<file path="config.mk">
export PLATFORM = asap7
export DESIGN_NAME = instr_mem_loader
export DESIGN_NICKNAME = d
export VERILOG_FILES = /design/src/rtl/instr_mem_loader.sv
export SDC_FILE = /design/constraint.sdc
export NUM_CORES = 1
export LEC_CHECK = 0
export ABC_AREA = 1
export BUFFER_PORTS_ARGS = -buffer_cell BUFx4_ASAP7_75t_R
export CORE_MARGIN = 2
export CORE_UTILIZATION = 45
export CORNER = BC
export DETAILED_ROUTE_END_ITERATION = 7
export GPL_ROUTABILITY_DRIVEN = 0
export PLACE_DENSITY_LB_ADDON = 0.3
export SLEW_MARGIN = 10
export SYNTH_ARGS = -nofsm -noshare
export SYNTH_HDL_FRONTEND = slang
export SYNTH_SLANG_ARGS = --single-unit
</file>
<file path="constraint.sdc">
# times in ps, capacitances in fF
create_clock -name clk -period 510 [get_ports clk]
set_input_delay 25.5 -clock clk [delete_from_list [all_inputs] [get_ports clk]]
set_output_delay 25.5 -clock clk [all_outputs]
set_load 0.5 [all_outputs]
</file>
<file path="src/rtl/instr_mem_loader.sv">
// Instruction memory loader: accepts 32-bit words over a valid/ready handshake
// and writes each one as four big-endian bytes into a byte-wide memory.
module instr_mem_loader #(
  parameter int MEM_BYTES = 128
) (
  input  logic        clk,
  input  logic        rst_n,
  input  logic        start,
  input  logic [6:0]  base_adrs,
  input  logic        in_valid,
  input  logic        in_last,
  input  logic [31:0] in_instr,
  output logic        in_ready,
  output logic        wr_en,
  output logic [6:0]  wr_adrs,
  output logic [7:0]  wr_data,
  output logic        busy,
  output logic        done,
  output logic        overflow,
  output logic [5:0]  word_count
);

  typedef enum logic [1:0] {IDLE, ACCEPT, WRITE, DONE} state_t;

  state_t      state, state_d;
  logic [1:0]  k, k_d, k_nxt;
  logic [6:0]  addr, addr_d;
  logic [31:0] word, word_d;
  logic        last, last_d;
  logic        in_ready_d, wr_en_d, busy_d, done_d, overflow_d;
  logic [6:0]  wr_adrs_d;
  logic [7:0]  wr_data_d;
  logic [5:0]  word_count_d;
  logic [7:0]  addr_inc;
  logic        wrap;

  // Big-endian byte pick: byte 0 is the MSB so it lands at the lowest address.
  function automatic logic [7:0] byte_sel(input logic [31:0] w, input logic [1:0] idx);
    case (idx)
      2'd0:    byte_sel = w[31:24];
      2'd1:    byte_sel = w[23:16];
      2'd2:    byte_sel = w[15:8];
      default: byte_sel = w[7:0];
    endcase
  endfunction

  assign k_nxt    = k + 2'd1;
  assign addr_inc = {1'b0, addr} + 8'd4;
  assign wrap     = (int'(addr_inc) >= MEM_BYTES);

  // Next-state and next-output logic; every output is registered, so values
  // computed here appear on the ports one cycle later.
  always_comb begin
    state_d      = state;
    k_d          = k;
    addr_d       = addr;
    word_d       = word;
    last_d       = last;
    in_ready_d   = 1'b0;
    wr_en_d      = 1'b0;
    wr_adrs_d    = wr_adrs;
    wr_data_d    = wr_data;
    busy_d       = busy;
    done_d       = 1'b0;
    overflow_d   = overflow;
    word_count_d = word_count;
    case (state)
      IDLE: begin
        busy_d = 1'b0;
        if (start) begin
          addr_d       = {base_adrs[6:2], 2'b00};
          word_count_d = '0;
          overflow_d   = 1'b0;
          state_d      = ACCEPT;
          in_ready_d   = 1'b1;
          busy_d       = 1'b1;
        end
      end
      ACCEPT: begin
        if (in_valid && in_ready) begin
          word_d    = in_instr;
          last_d    = in_last;
          k_d       = 2'd0;
          state_d   = WRITE;
          wr_en_d   = 1'b1;
          wr_adrs_d = addr;
          wr_data_d = byte_sel(in_instr, 2'd0);
        end else begin
          in_ready_d = 1'b1;
        end
      end
      WRITE: begin
        if (k != 2'd3) begin
          k_d       = k_nxt;
          wr_en_d   = 1'b1;
          wr_adrs_d = addr | {5'b0, k_nxt};
          wr_data_d = byte_sel(word, k_nxt);
        end else begin
          addr_d       = wrap ? 7'd0 : addr_inc[6:0];
          word_count_d = word_count + 6'd1;
          if (wrap) overflow_d = 1'b1;
          if (last || wrap) begin
            state_d = DONE;
            done_d  = 1'b1;
          end else begin
            state_d    = ACCEPT;
            in_ready_d = 1'b1;
          end
        end
      end
      DONE: begin
        state_d = IDLE;
        busy_d  = 1'b0;
      end
      default: state_d = IDLE;
    endcase
  end

  // Control state and port registers, cleared asynchronously.
  always_ff @(posedge clk or negedge rst_n) begin
    if (!rst_n) begin
      state      <= IDLE;
      in_ready   <= 1'b0;
      wr_en      <= 1'b0;
      wr_adrs    <= '0;
      wr_data    <= '0;
      busy       <= 1'b0;
      done       <= 1'b0;
      overflow   <= 1'b0;
      word_count <= '0;
    end else begin
      state      <= state_d;
      in_ready   <= in_ready_d;
      wr_en      <= wr_en_d;
      wr_adrs    <= wr_adrs_d;
      wr_data    <= wr_data_d;
      busy       <= busy_d;
      done       <= done_d;
      overflow   <= overflow_d;
      word_count <= word_count_d;
    end
  end

  // Session data registers; only meaningful once IDLE/ACCEPT has loaded them.
  always_ff @(posedge clk) begin
    k    <= k_d;
    addr <= addr_d;
    word <= word_d;
    last <= last_d;
  end

endmodule

</file>
==> results.md, run 1 <==
* Total number of vias at 3,416
* Minimum clock period at 301 ps
* Area of placed instances at 56.4 µm²
* IO buf count at 67
* Syn Area/Cell at 0.133 µm²
* Final instance area at 59.3 µm²
* Htree depth at 3
* Gr ovfl total at 0
* Yosys warning total at 1
* Final HPWL DP at 726 µm
* Max Freq at 3330 MHz
* First-pass GRT wire length at 1.59 mm
* Nets at 506
* Part of the power in the clock network at 14.6%
* Avg WL per Cell at 1.85 µm
* Vias in the first global route at 3,132
* Die H at 14.3 µm
* Worst Skew at 4.80 ps
* Max-capacitance violation count at 0
* Fin crit share at 59.0%
* Power Density at 17,400 mW/mm²
* Commonest non-fill, non-tap cell in the layout: BUFx4
* CTS Root Cell: BUFx2
* Die width at 14.3 µm
* Post-Synthesis Cells at 357
* Postcts setup bufs at 0
* Pins Over Slew Limit at 0
* Worst rel slew slack at 49.2%
* Internal power at 0.000641 W
* Reg power frac at 38.7%
* Status: complete, no violations
* Clock Latency Late Sink at 47 ps
* Clock transition at path regs at 28 ps
* Critical Path Fanout Max at 50
* Commonest non-fill, non-tap cells in the layout: 68 x BUFx4, 67 x INVx1, 46 x AND3x1, 45 x AO21x1, 40 x DFFHQNx1
* Share of cells above drive strength 1 at 27.2%
* Post-route ant nets at 0
* Seq cells post-synth at 68
* Post-Syn Area at 47.5 µm²
* Total CTS buffers at 9
* Num rows at 37
* Pin count of the biggest net entering global routing at 51
* Net Sw Frac at 37.8%
* TNS Setup at 0 ps
* CP Class: reg2reg
* CP arrival at 334 ps
* RSZ-0062 raised after global routing: no
* HP Class: in2reg
* Clock tree buffer depth at 2
* Sequential-to-total area share from yosys stat at 46.9%
* Core Footprint at 102 µm²
* Routed WL at 1.00 mm
* Type of origin of the critical path: register
* Critical path endpoint category: register
* Lkg Pwr at 31.1 nW
* Maximum vdd drop at 4.32 mV
* # clock sinks at 68
* DRC Markers at 0
* Switch Pwr at 0.000390 W
* Post-synthesis cell type count at 28
* GRT Total Usage at 5.94%
* N_diodes at 0
* Pre-antenna DRT Iters at 3
* Critical Path RT at 543 ps
* Io pins at 70
* Initial core utilization at 46.6%
* Setup violators final at 0
* Iter 0 DRT Violations at 91
* Final Hold Fails at 0
* P&R area growth vs syn at 24.8%
* Drt via density at 6.31
* Tightest Pin Transition at 162 ps
* CTS tree: done
* Die ar. at 204 µm²
* Gate power share at 46.8%
## synthesized netlist by cell type (all sizes together)
library cell / number / share of area (%)
NAND2: 16 / 3.3
DFFASRHQN: 28 / 22
NAND3: 1 / 0.34
AO22: 14 / 3.9
DFFHQN: 40 / 25
OA21: 8 / 1.7
AO21: 45 / 8.3
OAI22: 2 / 0.61
AOI21: 20 / 4.9
AND2: 6 / 1.2
XOR2: 4 / 1.4
AOI22: 3 / 0.92
BUF: 15 / 2.7
AO32: 1 / 0.25
OAI21: 18 / 4.4
NOR2: 15 / 3.1
AND3: 46 / 8.5
AOI211: 1 / 0.37
INV: 72 / 6.8
TIEHI: 1 / 0.092
NOR3: 1 / 0.34
## routing by layer
metal / vias up / GRT usage [%] / wire length (µm)
M1: 1350 / - / -
M2: 1843 / 12.9 / 386
M3: 168 / 11.4 / 481
M4: 55 / 2.22 / 79
M5: 0 / 2.56 / 55
M6: 0 / 0 / 0
M7: - / 0 / 0
## final timing paths
path                                from             to  slack, ps  cells past startpoint
min in group asynchronous          rst_n  word_count[5]         13                      3
max in group asynchronous          rst_n  word_count[4]        467                      3
setup reg to reg                state[1]     wr_data[7]        209                      6
hold / removal               in_instr[4]        word[4]          3                      3
hold reg to reg            word_count[1]  word_count[1]         45                      1
setup / recovery                state[1]     wr_data[7]        209                      6
## critical path, stage by stage (launching register included)
cell and delay [ps]:
DFFASRHQNx1 58, INVx1 24, NOR2x2 42, NAND2x2 88
AND2x4 36, AOI21x1 13, AOI21x1 10
## sequential cells by signal, indices dropped and copies added, names as in the netlist
signal,flops
addr,5
word,32
wr_adrs,7
in_ready,1
busy,1
wr_data,8
done,1
word_count,6
k,2
last,1
state,2
overflow,1
wr_en,1
## repair_timing
action	CTS	global route
gates resized for setup	0	0
setup endpoints to repair	0	0
hold buffers	15	0
hold endpoints to repair	43	0
## cell families (layout without fill, tap and decap cells)
group	after synthesis	count (layout)	share of synthesized area, %
AO/OA/AOI/OAI	112	112	25.3
XOR/XNOR	4	4	1.35
buffers and inverters	87	170	9.51
flip-flops	68	68	46.9
AND/OR/NAND/NOR	85	85	16.8
other	1	28	0.0921
## power groups by stage
| stage | Sequential, W | Clock [W] | Combinational [W] |
|---|---|---|---|
| after floorplan | 0.000402 | 0 | 0.000387 |
| final | 0.000398 | 0.000150 | 0.000482 |
| after global routing | 0.000404 | 0.000157 | 0.000507 |
| after CTS | 0.000399 | 0.000151 | 0.000485 |
| after detailed placement | 0.000407 | 0 | 0.000480 |
| after global placement | 0.000406 | 0 | 0.000476 |
## final cells by class
type / instances / area (µm²)
inverters: 72 / 3.25
flip-flops and latches: 68 / 22.3
clock inverters: 4 / 0.335
repair buffers: 82 / 7.93
well taps: 74 / 2.16
fillers: 540 / 42.7
tie cells: 28 / 1.22
clock buffers: 12 / 1.43
multi-input cells: 201 / 20.7
## per-stage QoR
stage	util [%]	power, W	instances	hold WS, ps	setup slack (ps)
2_1_floorplan	-	0.000789	384	8.60	328
5_1_grt	58.1	0.00107	541	0.0330	196
6_report	58.1	0.00103	541	2.70	209
3_5_place_dp	55.3	0.000887	510	36.3	218
4_1_cts	58.1	0.00103	541	2.02	212
3_3_place_gp	55.3	0.000881	510	36.5	221
(Power assumes the default switching activity.)
==> inputs of run 2 (changes only) <==
clock period = 255 ps   (was 510 ps; I/O delays follow)
==> results.md, run 2 (synthesis results as in run 1) <==
* Lkg Pwr at 34.6 nW (+12%)
* PnR worst setup slack at 51.8 ps (-158 ps)
* Register area at 22.3 µm² (unchanged)
* Placed Cells at 517 (+1.4%)
* RSZ-0062 raised after global routing: no
* CP arrival at 245 ps (-89 ps)
* DRC Markers at 0 (unchanged)
* Critical Path RT at 297 ps (-247 ps)
* Vias in the first global route at 3,481 (+11%)
* Total number of vias at 3,719 (+8.9%)
* Internal power at 0.00138 W (+110%)
* Io pins at 70 (unchanged)
* Routed WL at 1.07 mm (+7.0%)
* N_diodes at 0 (unchanged)
* Type of origin of the critical path: register
* Max-capacitance violation count at 0 (unchanged)
* Drt via density at 6.20 (-1.8%)
* DP Worst Slack at 50.3 ps (-167 ps)
* GRT Total Usage at 6.37% (+0.43 points)
* CP Class: reg2reg
* R2R Path Start: state[0]
* Finished Layout Cells at 600 (+11%)
* Gr ovfl total at 0 (unchanged)
* Layout Utilization at 63.0% (+4.9 points)
* Hold Path Depth at 4 (+1)
* Most flop-heavy register: word
* Clock transition at path regs at 29 ps (about the same)
* R2R Path End: addr[3]
* Switch Pwr at 0.000803 W (+110%)
* CTS tree: done
* Critical path endpoint category: register
* Net Sw Frac at 36.8% (-0.98 points)
* Max Freq at 4920 MHz (+48%)
* TNS Setup at 0 ps (unchanged)
* # resized after CTS at 0 (unchanged)
* Setup crit start: state[0]
* Power Density at 33,900 mW/mm² (+95%)
* Post-route ant nets at 0 (unchanged)
* Tightest Pin Transition at 93.7 ps (-68.7 ps)
* Crit path cell chain: INVx2 -> NOR2x2 -> NAND2x2 -> NAND2x2 -> INVx4 -> OA21x2 -> NOR2x1
* Final Hold Fails at 0 (unchanged)
* Worst Reg-to-Reg Cells at 7 (+1)
* Clock Latency Late Sink at 48 ps (about the same)
* Htree depth at 3 (unchanged)
* Fin crit share at 79.7% (+21 points)
* Crit-path most repeated cell: NAND2x2
* Pre-antenna DRT Iters at 4 (+1)
* Hold Path Sink: word[3]
* Pins Over Slew Limit at 0 (unchanged)
* Die H at 14.3 µm (unchanged)
* Setup violators final at 0 (unchanged)
* Nets at 565 (+12%)
* Minimum clock period at 203 ps (-97.5 ps)
* Final instance area at 64.3 µm² (+8.4%)
* Reg power frac at 36.6% (-2.1 points)
* Status: complete, no violations
* Slowest CP cell: DFFASRHQNx1
* # clock sinks at 68 (unchanged)
* Initial core utilization at 46.6% (unchanged)
* Clock tree buffer depth at 2 (unchanged)
* Worst Skew at 3.87 ps (-0.935 ps)
* Commonest non-fill, non-tap cells in the layout: 76 x BUFx2, 67 x INVx1, 67 x BUFx4, 46 x AND3x1, 45 x AO21x1
* Critical Path Fanout Max at 11 (-78%)
* Max reg flops at 32 (unchanged)
* Maximum vdd drop at 10.5 mV (+140%)
* Pin count of the biggest net entering global routing at 35 (-31%)
* CTS Root Cell: BUFx2
* Gate power share at 45.9% (-0.9 points)
* Num rows at 37 (unchanged)
* HP Class: in2reg
* Layout filler cell count at 497 (-8.0%)
* Postcts setup bufs at 0 (unchanged)
* IO buf count at 67 (unchanged)
* Die ar. at 204 µm² (unchanged)
* First-pass GRT wire length at 1.72 mm (+8.1%)
* Total CTS buffers at 9 (unchanged)
* Area of the multi-input gates at 20.7 µm² (unchanged)
* Reg-to-reg slack, setup at 52 ps (-158 ps)
* Final HPWL DP at 747 µm (+2.9%)
* Worst path max stage delay at 63 ps (-24 ps)
* Worst rel slew slack at 70.7% (+21 points)
* Part of the power in the clock network at 17.5% (+2.9 points)
* Share of cells above drive strength 1 at 35.4% (+8.2 points)
* Largest registers: word (32), wr_data (8), wr_adrs (7)
* Die width at 14.3 µm (unchanged)
* P&R area growth vs syn at 35.2%
* Commonest non-fill, non-tap cell in the layout: BUFx2
* Iter 0 DRT Violations at 107 (+18%)
* Worst min-delay path startpoint: in_instr[3]
* Area of placed instances at 57.0 µm² (+1.1%)
* Core Footprint at 102 µm² (unchanged)
* Avg WL per Cell at 1.79 µm (-3.5%)
[run 2: changes by cell type in the layout (fill, tap and decap cells not counted), sizes merged]
| cell | before | now |
|---|---|---|
| BUF | 94 | 153 |
[run 2: layout make-up]
type                       count  share of cell area [%]
inverter                      72                    5.06
sequential                    68                    34.7
multi-input combinational    201                    32.2
tie                           28                    1.91
tap                           74                    3.36
clock buffer                  12                    3.06
clock inverter                 4                   0.567
timing repair buffer         141                    19.2
[run 2: metrics by stage]
step,total power (W),hold slack [ps]
after floorplan,0.00158,-4.15
after global placement,0.00178,23.8
after detailed placement,0.00179,23.7
after CTS,0.00218,0.0218
after global routing,0.00226,0.254
final,0.00218,2.03
[run 2: power groups by stage]
stage / logic (W) / clock network, W / registers (W)
2_1_floorplan: 0.000775 / 0 / 0.000804
3_3_place_gp: 0.000969 / 0 / 0.000811
3_5_place_dp: 0.000976 / 0 / 0.000814
4_1_cts: 0.00100 / 0.000383 / 0.000798
5_1_grt: 0.00105 / 0.000396 / 0.000807
6_report: 0.00100 / 0.000382 / 0.000798
[run 2: how the worst max path moves through the flow]
stage / slack, ps / cells past startpoint / end
after floorplan: 73 / 7 / wr_data[0]
after global placement: 52 / 7 / addr[3]
after detailed placement: 50 / 7 / addr[3]
after CTS: 53 / 7 / addr[3]
after global routing: 44 / 7 / addr[3]
final: 52 / 7 / addr[3]
[run 2: critical path, delay by kind of cell (launching register included)]
kind / cells / cell delay (ps)
compound gates: 1 / 20
buf+inv: 2 / 28
flops: 1 / 63
simple gates: 4 / 82
[run 2: metal layers]
layer	global-route usage, %	share of wire, %	routed length [µm]	vias to the layer above
M1	-	-	-	1468
M2	14.0	36	391	1979
M3	12.4	49	521	211
M4	2.06	8.8	94	61
M5	2.65	6.0	64	0
M6	0	0	0	0
M7	0	0	0	-
[run 2: timing repair]
item                       CTS  global route
hold buffers                57            10
setup endpoints to repair    0             0
hold endpoints to repair    76            10
==> inputs of run 3 (changes only) <==
clock period = 210 ps   (was 255 ps; I/O delays follow)
==> results.md, run 3 (synthesis results as in run 1) <==
* Status: complete, no violations
* Largest registers: word (32), wr_data (8), wr_adrs (7)
* Max Freq at 5030 MHz (+2.2%)
* Iter 0 DRT Violations at 153 (+43%)
* Pins Over Slew Limit at 0 (unchanged)
* Commonest non-fill, non-tap cell in the layout: BUFx2
* Most flop-heavy register: word
* HP Class: in2async
* Die width at 14.3 µm (unchanged)
* Critical Path Fanout Max at 16 (+5)
* Vias in the first global route at 3,627 (+4.2%)
* Slowest CP cell: DFFASRHQNx1
* Critical Path RT at 244 ps (-53 ps)
* Share of cells above drive strength 1 at 37.2% (+1.8 points)
* Commonest non-fill, non-tap cells in the layout: 90 x BUFx2, 67 x INVx1, 67 x BUFx4, 46 x AND3x1, 45 x AO21x1
* Core Footprint at 102 µm² (unchanged)
* Lkg Pwr at 34.8 nW (+0.53%)
* Type of origin of the critical path: register
* TNS Setup at 0 ps (unchanged)
* Post-route ant nets at 0 (unchanged)
* Pin count of the biggest net entering global routing at 35 (unchanged)
* Critical path endpoint category: register
* Total CTS buffers at 9 (unchanged)
* CP Class: reg2reg
* N_diodes at 0 (unchanged)
* Gr ovfl total at 0 (unchanged)
* Routed WL at 1.11 mm (+3.5%)
* Die ar. at 204 µm² (unchanged)
* # clock sinks at 68 (unchanged)
* Clock transition at path regs at 29 ps (about the same)
* Final Hold Fails at 0 (unchanged)
* Worst rel slew slack at 69.8% (-0.94 points)
* Power Density at 39,300 mW/mm² (+16%)
* Initial core utilization at 46.6% (unchanged)
* Layout filler cell count at 539 (+8.5%)
* Nets at 580 (+2.7%)
* Drt via density at 6.22 (+0.34%)
* Crit path cell chain: INVx1 -> NOR2x2 -> NAND2x2 -> AND2x4 -> AOI21x1 -> AOI21x1
* Delay-heaviest family, CP: simple AND/OR/NAND/NOR gates
* Worst Skew at 4.87 ps (+1.00 ps)
* Max reg flops at 32 (unchanged)
* Htree depth at 3 (unchanged)
* Crit-path most repeated cell: AOI21x1
* Worst path max stage delay at 58 ps (-5 ps)
* PnR worst setup slack at 11.2 ps (-40.6 ps)
* Setup violators final at 0 (unchanged)
* Fin crit share at 94.6% (+15 points)
* WP buf/inv at 1 (-1)
* Final HPWL DP at 740 µm (-1.1%)
* CTS Root Cell: BUFx2
* Io pins at 70 (unchanged)
* P&R area growth vs syn at 36.3%
* Die H at 14.3 µm (unchanged)
* Num rows at 37 (unchanged)
* RSZ-0062 raised after global routing: no
* Minimum clock period at 199 ps (-4.45 ps)
* DP Worst Slack at 17.5 ps (-32.7 ps)
* Clock tree buffer depth at 2 (unchanged)
* CP arrival at 233 ps (-12 ps)
* Clock Latency Late Sink at 49 ps (+2 ps)
* First-pass GRT wire length at 1.80 mm (+4.5%)
* CTS Hold Buffers Added at 75 (+32%)
* Avg WL per Cell at 1.80 µm (+0.93%)
* Postcts setup bufs at 0 (unchanged)
* IO buf count at 67 (unchanged)
* Total number of vias at 3,825 (+2.9%)
* DRC Markers at 0 (unchanged)
* Pre-antenna DRT Iters at 4 (unchanged)
* Max-capacitance violation count at 0 (unchanged)
* Maximum vdd drop at 11.5 mV (+9.3%)
* # resized after CTS at 0 (unchanged)
* CTS tree: done
* Tightest Pin Transition at 96.7 ps (+3.02 ps)
* GRT Total Usage at 6.63% (+0.26 points)
## run 3: cell count changes in the layout (fill, tap and decap cells not counted)
cell / before / now
BUFx6f: 0 / 2
INVx5: 1 / 2
BUFx24: 3 / 1
BUFx3: 7 / 6
BUFx2: 76 / 90
INVx3: 2 / 3
## run 3: worst reg2reg max path, delay by kind of cell (launching register included)
family,cells,stage delay (ps)
DFF,1,58
buffers and inverters,1,24
AOI/OAI and AO/OA,2,26
and+or+nand+nor,3,77
## run 3: final cells by class
cell class	instances	area (µm²)	area share, %
Clock buffer	10	1.09	1.69
Clock inverter	6	0.539	0.833
Inverter	72	3.25	5.02
Multi-Input combinational cell	201	20.7	31.9
Sequential cell	68	22.3	34.4
Tap cell	74	2.16	3.33
Tie cell	28	1.22	1.89
Timing Repair Buffer	156	13.6	20.9
## run 3: path summary, 6_finish.rpt
| path | from | endpoint | slack [ps] | cells past startpoint |
|---|---|---|---|---|
| max | state[1] | wr_data[7] | 11 | 6 |
| min | rst_n | word_count[0] | 0.02 | 3 |
| max reg2reg | state[1] | wr_data[7] | 11 | 6 |
| min reg2reg | last | in_ready | 43 | 2 |
| max in group asynchronous | rst_n | wr_data[3] | 185 | 3 |
| min in group clk | in_instr[30] | word[30] | 3 | 4 |
## run 3: per-stage QoR
stage / cell area (µm²) / instances / total power, W / util, % / hold WS [ps]
2_1_floorplan: 48.7 / 384 / 0.00192 / - / -6.40
3_3_place_gp: 57.2 / 518 / 0.00217 / 56.1 / 21.6
3_5_place_dp: 57.2 / 518 / 0.00218 / 56.1 / 21.3
4_1_cts: 64.3 / 609 / 0.00254 / 63.1 / 0.151
5_1_grt: 64.8 / 615 / 0.00264 / 63.5 / 0.118
6_report: 64.8 / 615 / 0.00255 / 63.5 / 0.0216
## run 3: where the power goes
group	total (W)	internal [W]	leakage, nW	switching, W
Clock	0.000345	0.000142	1.26	0.000204
Sequential	0.000969	0.000848	9.37	0.000121
Combinational	0.00123	0.000575	24.2	0.000658
## run 3: per-layer routing
| metal | vias to the layer above | part of all wire (%) | global-route usage (%) | routed length, µm |
|---|---|---|---|---|
| M1 | 1498 | - | - | - |
| M4 | 55 | 9.2 | 2.42 | 102 |
| M5 | 0 | 5.0 | 2.30 | 56 |
| M2 | 2040 | 37 | 14.6 | 405 |
| M6 | 0 | 0 | 0 | 0 |
| M3 | 232 | 49 | 13.0 | 546 |
| M7 | - | 0 | 0 | 0 |
